## src/rtl/ones_count_accumulator_pkg.sv

```systemverilog
// Shared types and constants for the ones-count accumulator.
// Contents: FSM state encoding, per-word maximum count, count width.
// Imported by the interface and the top module.
package ones_acc_pkg;

  typedef enum logic [1:0] {
    IDLE  = 2'd0,
    ACCUM = 2'd1,
    DONE  = 2'd2
  } state_t;

  // Largest count a 7-input ones counter can produce.
  localparam int MAX_PER_WORD = 7;
  // Width of one count (y2..y0 of the ones counter).
  localparam int CNT_W = 3;

endpackage

```

## src/rtl/ones_count_accumulator_if.sv

```systemverilog
// Bus between the ones counter / sequencer and the accumulator.
// Upstream side (master) drives start, cnt_in and cnt_valid.
// Accumulator side (slave) drives cnt_ready, busy, done, sum_out and majority.
interface ones_count_accumulator_if
  import ones_acc_pkg::*;
#(
  parameter int SUM_W = 6
);
  logic             start;
  logic [CNT_W-1:0] cnt_in;
  logic             cnt_valid;
  logic             cnt_ready;
  logic             busy;
  logic             done;
  logic [SUM_W-1:0] sum_out;
  logic             majority;

  modport master (
    output start, cnt_in, cnt_valid,
    input  cnt_ready, busy, done, sum_out, majority
  );

  modport slave (
    input  start, cnt_in, cnt_valid,
    output cnt_ready, busy, done, sum_out, majority
  );
endinterface

```

## src/rtl/ones_count_accumulator_word_counter.sv

```systemverilog
// Mod-WORDS word index counter with synchronous clear and count enable.
// Ports: i_clk, i_rst (sync, active-high), i_clr, i_en -> o_tc.
// o_tc is high while the index sits at WORDS-1 (the last word of a frame).
module word_counter #(
  parameter int WORDS = 8
) (
  input  logic i_clk,
  input  logic i_rst,
  input  logic i_clr,
  input  logic i_en,
  output logic o_tc
);
  // A single-word frame still needs a 1-bit register.
  localparam int IDX_W = (WORDS > 1) ? $clog2(WORDS) : 1;
  localparam logic [IDX_W-1:0] LAST = IDX_W'(WORDS - 1);

  logic [IDX_W-1:0] r_idx;
  logic             w_tc;

  assign w_tc = (r_idx == LAST);
  assign o_tc = w_tc;

  always_ff @(posedge i_clk) begin
    if (i_rst) begin
      r_idx <= '0;
    end else if (i_clr) begin
      r_idx <= '0;
    end else if (i_en) begin
      // Wrap at the terminal count so non-power-of-two frames work.
      r_idx <= w_tc ? '0 : r_idx + IDX_W'(1);
    end
  end
endmodule

```

## src/rtl/ones_count_accumulator.sv

```systemverilog
// Accumulates WORDS ones-counts per frame; reports total + majority with a done pulse.
// Ports: i_clk, i_rst (sync, active-high), bus (slave side of ones_count_accumulator_if).
// done follows the last accepted word by one cycle; cnt_ready is high only in ACCUM.
module ones_count_accumulator
  import ones_acc_pkg::*;
#(
  parameter int WORDS = 8,
  parameter int SUM_W = 6
) (
  input  logic                     i_clk,
  input  logic                     i_rst,
  ones_count_accumulator_if.slave  bus
);
  localparam int CMP_W = SUM_W + 4;
  // Majority threshold: strictly more than half of the maximum possible total.
  localparam logic [CMP_W-1:0] THRESH = CMP_W'(MAX_PER_WORD * WORDS);

  state_t           r_state;
  state_t           w_state_nxt;
  logic [SUM_W-1:0] r_acc;
  logic [SUM_W-1:0] r_sum;
  logic             r_maj;
  logic [SUM_W-1:0] w_total;
  logic [CMP_W-1:0] w_twice;
  logic             w_maj;
  logic             w_accept;
  logic             w_clr;
  logic             w_last;
  logic             w_ready;
  logic             w_busy;
  logic             w_done;

  // Running total including the word offered this cycle; this is also the
  // frame result when the offered word is the last one.
  assign w_total = r_acc + SUM_W'(bus.cnt_in);
  assign w_twice = CMP_W'(w_total) << 1;
  assign w_maj   = (w_twice > THRESH);

  word_counter #(
    .WORDS (WORDS)
  ) u_word_counter (
    .i_clk (i_clk),
    .i_rst (i_rst),
    .i_clr (w_clr),
    .i_en  (w_accept),
    .o_tc  (w_last)
  );

  always_comb begin
    w_state_nxt = r_state;
    w_ready     = 1'b0;
    w_busy      = 1'b0;
    w_done      = 1'b0;
    w_accept    = 1'b0;
    w_clr       = 1'b0;
    case (r_state)
      IDLE: begin
        if (bus.start) begin
          w_state_nxt = ACCUM;
          w_clr       = 1'b1;
        end
      end
      ACCUM: begin
        w_ready  = 1'b1;
        w_busy   = 1'b1;
        w_accept = bus.cnt_valid;
        if (bus.cnt_valid && w_last) begin
          w_state_nxt = DONE;
        end
      end
      DONE: begin
        w_busy      = 1'b1;
        w_done      = 1'b1;
        w_state_nxt = IDLE;
      end
      default: begin
        w_state_nxt = IDLE;
      end
    endcase
  end

  always_ff @(posedge i_clk) begin
    if (i_rst) begin
      r_state <= IDLE;
      r_acc   <= '0;
      r_sum   <= '0;
      r_maj   <= 1'b0;
    end else begin
      r_state <= w_state_nxt;
      if (w_clr) begin
        r_acc <= '0;
      end else if (w_accept) begin
        r_acc <= w_total;
      end
      if (w_accept && w_last) begin
        r_sum <= w_total;
        r_maj <= w_maj;
      end
    end
  end

  assign bus.cnt_ready = w_ready;
  assign bus.busy      = w_busy;
  assign bus.done      = w_done;
  assign bus.sum_out   = r_sum;
  assign bus.majority  = r_maj;
endmodule

```

## src/flat_wrapper.sv

```systemverilog
// flat-port wrapper written by rule: the top's interface ports become plain ports
module ones_count_accumulator_flat import ones_acc_pkg::*;
#(
  parameter int WORDS = 8,
  parameter int SUM_W = 6
)
  (i_clk, i_rst, bus_start, bus_cnt_in, bus_cnt_valid, bus_cnt_ready, bus_busy, bus_done, bus_sum_out, bus_majority);
  ones_count_accumulator_if #(.SUM_W(SUM_W)) bus_i ();
  input  logic i_clk;
  input  logic i_rst;
  input wire logic [$bits(bus_i.start)-1:0] bus_start;
  input wire logic [$bits(bus_i.cnt_in)-1:0] bus_cnt_in;
  input wire logic [$bits(bus_i.cnt_valid)-1:0] bus_cnt_valid;
  output wire logic [$bits(bus_i.cnt_ready)-1:0] bus_cnt_ready;
  output wire logic [$bits(bus_i.busy)-1:0] bus_busy;
  output wire logic [$bits(bus_i.done)-1:0] bus_done;
  output wire logic [$bits(bus_i.sum_out)-1:0] bus_sum_out;
  output wire logic [$bits(bus_i.majority)-1:0] bus_majority;
  assign bus_i.start = bus_start;
  assign bus_i.cnt_in = bus_cnt_in;
  assign bus_i.cnt_valid = bus_cnt_valid;
  assign bus_cnt_ready = bus_i.cnt_ready;
  assign bus_busy = bus_i.busy;
  assign bus_done = bus_i.done;
  assign bus_sum_out = bus_i.sum_out;
  assign bus_majority = bus_i.majority;
  ones_count_accumulator #(.WORDS(WORDS), .SUM_W(SUM_W)) u_core (.i_clk(i_clk), .i_rst(i_rst), .bus(bus_i));
endmodule
```

## config.mk

```make
export PLATFORM = ihp-sg13g2
export DESIGN_NAME = ones_count_accumulator_flat
export DESIGN_NICKNAME = d
export VERILOG_FILES = /design/src/rtl/ones_count_accumulator_pkg.sv /design/src/rtl/ones_count_accumulator_if.sv /design/src/rtl/ones_count_accumulator_word_counter.sv /design/src/rtl/ones_count_accumulator.sv /design/src/flat_wrapper.sv
export SDC_FILE = /design/constraint.sdc
export NUM_CORES = 1
export LEC_CHECK = 0
export BUFFER_PORTS_ARGS = -buffer_cell sg13g2_buf_1
export CAP_MARGIN = 10
export CORE_AREA = 20 20 83 86
export DETAILED_ROUTE_END_ITERATION = 10
export DIE_AREA = 0 0 103 106
export GPL_ROUTABILITY_DRIVEN = 0
export PLACE_DENSITY = 0.79
export SYNTH_ARGS = -nofsm -noshare
export SYNTH_HDL_FRONTEND = slang
export SYNTH_SLANG_ARGS = --single-unit
```

## constraint.sdc

```tcl
create_clock -name i_clk -period 1.5 [get_ports i_clk]
set_clock_uncertainty 0.1 [all_clocks]
set_input_delay 0.15 -clock i_clk [delete_from_list [all_inputs] [get_ports i_clk]]
set_output_delay 0.15 -clock i_clk [all_outputs]
set_load 0.05 [all_outputs]
```

Word level (Yosys, flattened, before mapping)
Index checks and enable logic that the tools add are counted.
Storage, ports and cells
  flip-flop bits (word level): 18
  bits of input ports: 7
  output and inout port bits: 10
Operators by class
  add/subtract/negate cells: 2
  magnitude comparators: 1
  equality and inequality tests: 5
  muxes and demuxes: 10
  reductions and logical operators: 6
Operator list (count)
  7-bit by 6-bit greater-than comparator with 1-bit output, second input constant: 1
  6-bit by 3-bit adder with 6-bit output: 1
  1-bit 2-to-1 mux: 6
  2-bit 2-to-1 mux: 2
  2-bit case mux with 2 select lines: 1
  2-bit OR reduction: 2
  3-bit by 1-bit adder with 3-bit output, second input constant: 1
  3-bit equality test, second input constant: 1
  3-bit 2-to-1 mux: 1
  2-bit by 1-bit equality test with 1-bit output, second input constant: 1
  2-bit equality test, second input constant: 1
  1-bit logical AND: 2
  2-bit logical NOT: 1
  2-bit by 1-bit inequality test with 1-bit output, second input constant: 1
  2-bit inequality test, second input constant: 1
  2-bit AND reduction: 1

Longest topological paths before layout
Gate-level depths: netlist (run 1).
  depth after elaboration: 4
  gate-level depth with buffers: 7
  depth with buffers taken out: 6

By module
A second synthesis (run 1) with hierarchy kept.
Unflattened totals
  cell total of the unflattened synthesis: 123
  area, all modules: 1897.8 um^2
Modules (own cells, without submodules)
  ones_count_accumulator: times used 1, cells an instance 110, area an instance 1636.6 um^2, sequential area each 734.8 um^2
  word_counter: times used 1, cells an instance 13, area an instance 261.3 um^2, sequential area each 147.0 um^2

Least setup slack after synthesis (run 1)
OpenSTA, ideal clock, no wires.
  kind: reg2reg
  from: register u_core.r_state[1]
  to: register u_core.u_word_counter.r_idx[2]
  setup time: 0.122 ns
  data arrival time: 0.992 ns
  slack: 0.287 ns
  stages on the path, launching flop included: 8
  period minus slack after synthesis: 1.213 ns
  cells stage by stage: dfrbpq_1 > nand2b_1 > inv_1 > and2_1 > buf_1 > nand3_1 > xor2_1 > nor2_1
Between the ends
  cells in the longest elaborated chain, start to end: 3
  elaborated cells between the ends (all ways): 5
  classes of those cells: eq/ne (1); mux (2); reduce/logical (2)
RTL lines
  from (decl): line ones_count_accumulator.sv:18  | state_t r_state;
  from (signal assigned): line ones_count_accumulator.sv:89  | r_state <= w_state_nxt;
  2-bit logical NOT: line ones_count_accumulator.sv:56  | case (r_state)
  1-bit 2-to-1 mux: line ones_count_accumulator.sv:56
  2-bit OR reduction (no line)
  to (signal assigned): line ones_count_accumulator_word_counter.sv:30  | r_idx <= w_tc ? '0 : r_idx + IDX_W'(1);
  to (decl): line ones_count_accumulator_word_counter.sv:17  | logic [IDX_W-1:0] r_idx;
Parallel ways exist; a longest one is shown, timed or not.
A chain may end at the register's enable or synchronous reset.

Final worst setup path (run 1)
  from: register u_core.r_acc[1]
  to: register u_core.r_maj, in the netlist u_core.bus.majority
Between the ends
  cells in the longest elaborated chain, start to end: 2
RTL lines
  from (decl): line ones_count_accumulator.sv:20  | logic [SUM_W-1:0] r_acc;
  from (signal assigned): line ones_count_accumulator.sv:93  | r_acc <= w_total;
  6-bit by 3-bit adder with 6-bit output: line ones_count_accumulator.sv:35  | assign w_total = r_acc + SUM_W'(bus.cnt_in);
  7-bit by 6-bit greater-than comparator with 1-bit output: line ones_count_accumulator.sv:37  | assign w_maj = (w_twice > THRESH);
  to (signal assigned): line ones_count_accumulator.sv:97  | r_maj <= w_maj;
  to (decl): line ones_count_accumulator.sv:22  | logic r_maj;
No other way between the ends.

==> qor.yml, run 1 <==
run_status: "complete, no violations"
cap_violations: 0
cts_tree: "built"
hold_buffers: 0
numPortBuffers: 16
timing.slew.headroom: 0.867
critical_path_required_ns: 1.48
htree_num_levels: 2
critPathArrivalTime_ns: 1.26
synthDominantCellAreaShare: 0.500
clockPowerShare: 0.200
comb_power_share: 0.067
first_pass_iters: 4
final-setup-viol-count: 0
drc: 0
design.core.area_sq_mm: 0.00377
hold_path_class: "in2reg"
nWellTaps: 0
ys_types: 22
drive_gt1_frac: 0.0397
initial_core_util: 0.467
row_count: 16
internal-power_uw: 741
grt_pass1_wl_mm: 5.10
yosysWarnings: 1
tightest_slew_ns: 0.334
power_uw: 896
cts.reportedPaths.clkPinSlew_ns: 0.06
nets: 158
grt_pass1_vias: 826
max_freq_mhz: 779
antenna_cells: 0
fin_crit_sh: 0.855
finalSetupTns_ns: 0
root_buffer: "buf_2"
endpoint_kind: "flop"
area_growth_syn_to_layout_pct: 15.9
powerDensity_mw_per_mm2: 438
syn-instance-count: 113
power_switching_uw: 155
ant_nets: 0
slew_viol_final: 0
fp.dieH_um: 106
clock_sinks: 18
synthTopCellsByArea: "dfrbpq_1 (50%), nor2_1 (7.8%), xnor2_1 (7.4%)"
clk_path_buf_depth: 2
path_class: "reg2reg"
finalHoldViolations: 0
mappedNetlistArea_sq_mm: 0.00176
syn_area_per_cell_sq_um: 15.6
die_area_sq_mm: 0.0109
rsz0062_at_grt: "false"
leakagePower_nw: 113
num_vias: 831
pin_count: 17
die_width_um: 103
dpl_cell_area_sq_mm: 0.00199
synth-seq-cells: 18
seqPwrFrac: 0.733
critPathMaxFanout: 6
drtIter0Drc: 48
start_kind: "flop"
final.setup.worst_slack_ns: 0.217
vias_per_cell: 5.50
dp_slack_ns: 0.240
yosysTopAreaCell: "dfrbpq_1"
ir_drop_v: 0.00322
wire_per_inst_um: 19.8
routed_wl_mm: 2.99
overflow: 0
antenna_found_initial: 0
postCtsSetupRepairBufs: 0
cts_resized: 0
design_area_sq_mm: 0.00204
cts_buffers: 5
fin_crit_ns: 1.28
grt_max_degree: 9
dp_hpwl_mm: 2.42
ys_seq_area_frac: 0.500
clock_latency_ns: 0.20
switching_share: 0.173
fanout_violations: 0
grt_usage: 0.0434
-- per-stage QoR --
stage,util,hold WS [ns],std cells
after floorplan,-,0.103,130
after global placement,0.527,0.183,144
after detailed placement,0.527,0.192,144
after CTS,0.542,0.0403,151
after global routing,0.542,0.0407,151
final,0.542,0.0423,151
-- registers in the layout, indices dropped and copies added, names as in the netlist --
| signal | flops |
|---|---|
| u_core.bus.majority | 1 |
| u_core.bus.sum_out | 6 |
| u_core.r_acc | 6 |
| u_core.r_state | 2 |
| u_core.u_word_counter.r_idx | 3 |
-- kinds of logic after synthesis --
| group | Yosys count | share of synthesized area |
|---|---|---|
| XOR/XNOR | 14 | 0.115 |
| other | 1 | 0.00412 |
| flip-flops | 18 | 0.500 |
| buffers and inverters | 6 | 0.0216 |
| AND/OR/NAND/NOR | 56 | 0.261 |
| AO/OA/AOI/OAI | 18 | 0.0977 |
-- synthesized netlist by cell type, drive strengths merged --
| library cell | number |
|---|---|
| a21o | 1 |
| a21oi | 9 |
| a221oi | 1 |
| and2 | 3 |
| and3 | 1 |
| buf | 3 |
| dfrbpq | 18 |
| inv | 3 |
| nand2 | 13 |
| nand2b | 2 |
| nand3 | 1 |
| nand4 | 2 |
| nor2 | 19 |
| nor2b | 1 |
| nor3 | 8 |
| nor4 | 1 |
| o21ai | 7 |
| or2 | 5 |
| tiehi | 1 |
| xnor2 | 9 |
| xor2 | 5 |
-- worst max-delay path, stage by stage, from the launching register on --
cell      delay [ns]
dfrbpq_1        0.24
or2_1           0.14
a221oi_1        0.29
or2_1           0.19
nand4_1         0.11
a21oi_1         0.08
-- layer usage --
metal / GRT usage / vias to the layer above / routed length, um
Metal3: 0.0520 / 27 / 1080
Metal4: 0 / 3 / 108
Metal1: - / 447 / -
Metal2: 0.135 / 354 / 1790
Metal5: 0 / - / 12
-- layout make-up --
class / instances / area, sq um
clock buffer: 5 / 45.4
clock inverter: 2 / 10.9
fill: 214 / 1730
inverter: 3 / 16.3
multi-input combinational: 88 / 836
sequential: 18 / 882
tie: 18 / 131
timing repair buffer: 17 / 123
-- cell usage in the layout (no fill, tap or decap) --
cell type and count:
nor4_1 1, nand2_1 13, nand2b_1 2, or2_1 5, and3_1 1, xnor2_1 9, buf_1 17, buf_2 5
xor2_1 5, and2_2 1, a21o_1 1, a21oi_1 9, and2_1 2, nor3_1 8, a221oi_1 1, nand3_1 1
nand4_1 2, inv_1 5, o21ai_1 7, nor2b_1 1, tiehi 18, dfrbpq_1 18, nor2_1 19
-- final timing paths --
path | from | end | slack, ns | cells past startpoint
worst max register to register | u_core.r_acc[1]$_SDFFE_PP0P_ | u_core.bus.majority$_SDFFE_PP0P_ | 0.22 | 5
worst min register to register | u_core.bus.sum_out[1]$_SDFFE_PP0P_ | u_core.bus.sum_out[1]$_SDFFE_PP0P_ | 0.21 | 2
worst min-delay path | bus_start | u_core.r_state[0]$_SDFFE_PP0P_ | 0.04 | 3
worst max-delay path | u_core.r_acc[1]$_SDFFE_PP0P_ | u_core.bus.majority$_SDFFE_PP0P_ | 0.22 | 5
-- power by group through the flow --
stage / Sequential [mW] / Clock [mW] / Combinational, mW
floorplan: 0.667 / 0 / 0.0424
global placement: 0.668 / 0 / 0.0569
detailed placement: 0.668 / 0 / 0.0590
CTS: 0.657 / 0.185 / 0.0593
global route: 0.656 / 0.209 / 0.0675
finish: 0.657 / 0.179 / 0.0602
Power figures use the tool's default switching activity.
==> run 2: changes to the inputs <==
--- a/config.mk
+++ b/config.mk
@@ -11,7 +11,8 @@
 export DETAILED_ROUTE_END_ITERATION = 10
 export DIE_AREA = 0 0 103 106
 export GPL_ROUTABILITY_DRIVEN = 0
-export PLACE_DENSITY = 0.79
+export PLACE_DENSITY = 0.83
 export SYNTH_ARGS = -nofsm -noshare
 export SYNTH_HDL_FRONTEND = slang
+export SYNTH_HIERARCHICAL = 1
 export SYNTH_SLANG_ARGS = --single-unit
==> run 2 against run 1 <==
Against the previous run: utilization rose by 3.9 points; cell count increased by 7.9%; first-iteration DRC count increased by 67%; non-clock buffer count is 1 higher; critical endpoint is now u_core/bus.sum_out[4]$_SDFFE_PP0P_; clock power hardly changed; register-to-register slack better by 0.03 ns.
==> qor.yml, run 2 <==
synth-seq-cells: 18
initial_core_util: 0.503
ys_types: 26
fillCellCount: 209
fanout_violations: 0
dp_hpwl_mm: 2.62
netlist_top_cells_count: "dfrbpq_1 (18), nand2_1 (11), nor2_1 (11), nor3_1 (11), xnor2_1 (10)"
timing.slew.headroom: 0.855
clock_sinks: 18
hold_path_class: "in2reg"
fin_crit_ns: 1.25
critPathMaxFanout: 6
powerDensity_mw_per_mm2: 409
ir_drop_v: 0.00655
yosysTopAreaCell: "dfrbpq_1"
ant_nets: 0
cts_buffers: 5
cts_resized: 0
final-setup-viol-count: 0
drive_gt1_frac: 0.0552
design.core.area_sq_mm: 0.00377
cts.reportedPaths.clkPinSlew_ns: 0.06
nWellTaps: 0
multiInputGateArea_sq_um: 949
drc: 0
wire_per_inst_um: 19.8
overflow: 0
clk_path_buf_depth: 2
syn_area_per_cell_sq_um: 15.4
leakagePower_nw: 105
antenna_cells: 0
row_count: 16
syn-instance-count: 123
num_vias: 933
synthFlopType: "dfrbpq_1"
fp.dieH_um: 106
synthDominantCellAreaShare: 0.465
root_buffer: "buf_2"
numPortBuffers: 16
pin_count: 17
first_pass_iters: 4
htree_num_levels: 2
finalSetupTns_ns: 0
die_area_sq_mm: 0.0109
yosysWarnings: 5
layout_common_cells: "buf_1 (18), dfrbpq_1 (18), tiehi (18)"
cts_tree: "built"
run_status: "complete, no violations"
cap_violations: 0
dpl_cell_area_sq_mm: 0.00214
placed_cells: 156
path_class: "reg2reg"
endpoint_kind: "flop"
synthTopCellsByArea: "dfrbpq_1 (46%), xnor2_1 (7.6%), nor3_1 (5.3%)"
postCtsSetupRepairBufs: 0
hold_buffers: 0
grt_pass1_vias: 924
mappedNetlistArea_sq_mm: 0.00190
critPathArrivalTime_ns: 1.23
clock_latency_ns: 0.20
rsz0062_at_grt: "false"
regArea_sq_um: 882
tightest_slew_ns: 0.363
routed_wl_mm: 3.23
power_uw: 895
vias_per_cell: 5.72
slowest_stage: "a221oi_1"
finalHoldViolations: 0
nets: 170
final_cells: 163
utilization: 0.581
die_width_um: 103
design_area_sq_mm: 0.00219
max_stage_delay_ns: 0.32
drtIter0Drc: 80
critical_path_required_ns: 1.47
worstPathCellList: "or2_1 > a221oi_1 > nor2_1 > xnor2_1 > a21oi_1"
grt_pass1_wl_mm: 5.35
start_kind: "flop"
grt_max_degree: 9
fin_crit_sh: 0.836
antenna_found_initial: 0
ys_seq_area_frac: 0.465
area_growth_syn_to_layout_pct: 15.5
slew_viol_final: 0
max_freq_mhz: 797
synth.most_common_cell: "dfrbpq_1"
grt_usage: 0.0456
-- run 2: path summary, 6_finish.rpt --
kind                                                         start                                          end  slack [ns]  cells past startpoint
worst max-delay path                  u_core/r_acc[1]$_SDFFE_PP0P_           u_core/bus.sum_out[4]$_SDFFE_PP0P_        0.25                      5
worst max register to register        u_core/r_acc[1]$_SDFFE_PP0P_           u_core/bus.sum_out[4]$_SDFFE_PP0P_        0.25                      5
worst min-delay path                                         i_rst  u_core/u_word_counter/r_idx[1]$_SDFFE_PP0P_        0.01                      2
worst min register to register  u_core/bus.sum_out[3]$_SDFFE_PP0P_           u_core/bus.sum_out[3]$_SDFFE_PP0P_        0.23                      2
-- run 2: power by group --
group	switching, mW	internal, mW	total, mW
Clock	0.107	0.0702	0.178
Sequential	0.00387	0.652	0.655
Combinational	0.0432	0.0191	0.0623
-- run 2: layer usage --
layer	global-route usage	up-vias	routed length (um)
Metal2	0.123	428	1750
Metal5	0	-	0
Metal1	-	489	-
Metal3	0.0675	16	1410
Metal4	0	0	77
-- run 2: worst max-delay path: cells and delay by family (launching register included) --
family / cells / cell delay, ns
AO/OA/AOI/OAI: 2 / 0.40
AND/OR/NAND/NOR: 2 / 0.26
flip-flops: 1 / 0.24
XOR/XNOR: 1 / 0.13
-- run 2: final cells by class --
type	instances	area share
inverter	8	0.0199
clock inverter	2	0.00497
clock buffer	5	0.0207
sequential	18	0.402
multi-input combinational	94	0.433
timing repair buffer	18	0.0596
tie	18	0.0596
-- run 2: metrics by stage --
stage,hold WS [ns],setup WS (ns)
floorplan,0.103,0.266
CTS,0.00638,0.250
finish,0.0109,0.246
detailed placement,0.208,0.242
global route,0.00473,0.135
global placement,0.182,0.274
-- run 2: logic make-up (layout without fill, tap and decap cells) --
logic type	count (synthesis)	count (layout)	share of synthesized area
compound gates	18	18	0.0965
simple gates	62	62	0.296
flops	18	18	0.465
buf+inv	9	33	0.0277
xor+xnor	14	14	0.107
other cells	2	18	0.00765
==> run 3: changes to the inputs <==
--- a/config.mk
+++ b/config.mk
@@ -11,7 +11,7 @@
 export DETAILED_ROUTE_END_ITERATION = 10
 export DIE_AREA = 0 0 103 106
 export GPL_ROUTABILITY_DRIVEN = 0
-export PLACE_DENSITY = 0.83
+export PLACE_DENSITY = 0.86
 export SYNTH_ARGS = -nofsm -noshare
 export SYNTH_HDL_FRONTEND = slang
 export SYNTH_HIERARCHICAL = 1
==> constraint.sdc (replaced) <==
create_clock -name i_clk -period 1.1 [get_ports i_clk]
set_clock_uncertainty 0.1 [all_clocks]
set_input_delay 0.11 -clock i_clk [delete_from_list [all_inputs] [get_ports i_clk]]
set_output_delay 0.11 -clock i_clk [all_outputs]
set_load 0.05 [all_outputs]
==> run 3 against run 2 <==
Against the previous run: global-route usage is 0.23 points higher; first-iteration DRC count is 23% lower; register-to-register slack worse by 0.23 ns; sequential share of layout area is 4.0 points lower; non-clock buffer count is 24 higher; critical endpoint is now u_core/bus.sum_out[3]$_SDFFE_PP0P_.
==> qor.yml, run 3 (synthesis gave the netlist of run 2 again) <==
run_status: "complete, no violations"
final_common_cell: "buf_1"
fanout_violations: 0
slew_viol_final: 0
design_area_sq_mm: 0.00245
htree_num_levels: 2
dpl_cell_area_sq_mm: 0.00224
layout_common_cells: "buf_1 (34), tiehi (18), dfrbpq_1 (14), buf_2 (12), nor2_1 (11)"
fin_crit_ns: 1.09
path_class: "reg2reg"
drtIter0Drc: 62
final.setup.worst_slack_ns: 0.0125
pin_count: 17
cap_violations: 0
final_cells: 187
grtUsagemetal4: 0
die_width_um: 103
cts_tree: "built"
leakagePower_nw: 91.6
cts_buffers: 5
antenna_found_initial: 0
finalSetupTns_ns: 0
vias_per_cell: 5.29
overflow: 0
powerDensity_mw_per_mm2: 509
fin_crit_sh: 0.989
drc: 0
rsz0062_at_grt: "true"
grt_pass1_vias: 1010
wire_per_inst_um: 18.5
critPathArrivalTime_ns: 1.06
comb_power_share: 0.091
grt_util_metal3: 0.0635
nets: 194
utilization: 0.650
design.core.area_sq_mm: 0.00377
antenna_cells: 0
tightest_slew_ns: 0.240
hold_buffers: 0
grt_max_degree: 9
cts.reportedPaths.clkPinSlew_ns: 0.06
final-setup-viol-count: 0
grt_usage: 0.0479
drt-metal2-wl_mm: 2.05
metal2_usage: 0.140
switching_share: 0.172
dp_hpwl_mm: 2.67
num_vias: 990
grt_pass1_wl_mm: 5.77
nWellTaps: 0
drive_gt1_frac: 0.155
endpoint_kind: "flop"
dp_slack_ns: -0.00842
hold_path_class: "in2reg"
ir_drop_v: 0.00384
die_area_sq_mm: 0.0109
finalHoldViolations: 0
numPortBuffers: 16
internal-power_mw: 1.03
area_growth_syn_to_layout_pct: 29.2
fp.dieH_um: 106
start_kind: "flop"
grt-busiest-layer: "Metal2"
critPathMaxFanout: 6
timing.slew.headroom: 0.904
max_freq_mhz: 920
clockPowerShare: 0.191
wl_metal4_um: 110
wl_metal3_mm: 1.29
first_pass_iters: 4
routed_wl_mm: 3.45
clock_latency_ns: 0.19
critical_path_required_ns: 1.07
placed_cells: 168
clock_sinks: 18
power_switching_uw: 215
seqPwrFrac: 0.718
ant_nets: 0
clk_path_buf_depth: 2
initial_core_util: 0.503
row_count: 16
root_buffer: "buf_2"
[run 3: final cells by class]
| type | count | area (sq um) |
|---|---|---|
| clock buffer | 5 | 45.4 |
| clock inverter | 2 | 10.9 |
| fill | 205 | 1320 |
| inverter | 8 | 45.4 |
| multi-input combinational | 94 | 996 |
| sequential | 18 | 889 |
| tie | 18 | 131 |
| timing repair buffer | 42 | 334 |
[run 3: worst paths after layout]
kind / slack, ns / start / cells past startpoint / endpoint
worst max-delay path: 0.01 / u_core/r_acc[1]$_SDFFE_PP0P_ / 7 / u_core/bus.sum_out[3]$_SDFFE_PP0P_
worst min-delay path: 0.03 / i_rst / 2 / u_core/u_word_counter/r_idx[2]$_SDFFE_PP0P_
worst max register to register: 0.01 / u_core/r_acc[1]$_SDFFE_PP0P_ / 7 / u_core/bus.sum_out[3]$_SDFFE_PP0P_
worst min register to register: 0.20 / u_core/bus.sum_out[1]$_SDFFE_PP0P_ / 2 / u_core/bus.sum_out[1]$_SDFFE_PP0P_
[run 3: critical path: stages (launching register included)]
cell and delay, ns:
dfrbpq_2 0.21, or2_1 0.11, a221oi_1 0.14, buf_2 0.14
buf_1 0.09, nor3_2 0.04, nor3_2 0.09, nor3_1 0.05
[run 3: metrics by stage]
stage          hold slack (ns)  total power [mW]
2_1_floorplan           0.0627             0.964
3_3_place_gp             0.181             0.997
3_5_place_dp             0.191              1.00
4_1_cts                 0.0162              1.24
5_1_grt                 0.0198              1.29
6_report                0.0254              1.25
[run 3: routing by layer]
layer   share of wire  vias up
Metal2           0.59      433
Metal3           0.37       20
Metal4          0.032        0
Metal1              -      537
Metal5              0        -
[run 3: timing repair]
item | CTS | global route
gates resized for setup | 5 | 13
setup buffers | 1 | 11
pin swaps | 1 | 15
endpoints found under the setup margin | 7 | 16
[run 3: power groups by stage]
stage	clock (mW)	combinational (mW)	sequential [mW]
4_1_cts	0.250	0.0960	0.893
3_5_place_dp	0	0.0921	0.908
6_report	0.238	0.114	0.895
2_1_floorplan	0	0.0570	0.907
5_1_grt	0.270	0.127	0.894
3_3_place_gp	0	0.0898	0.907
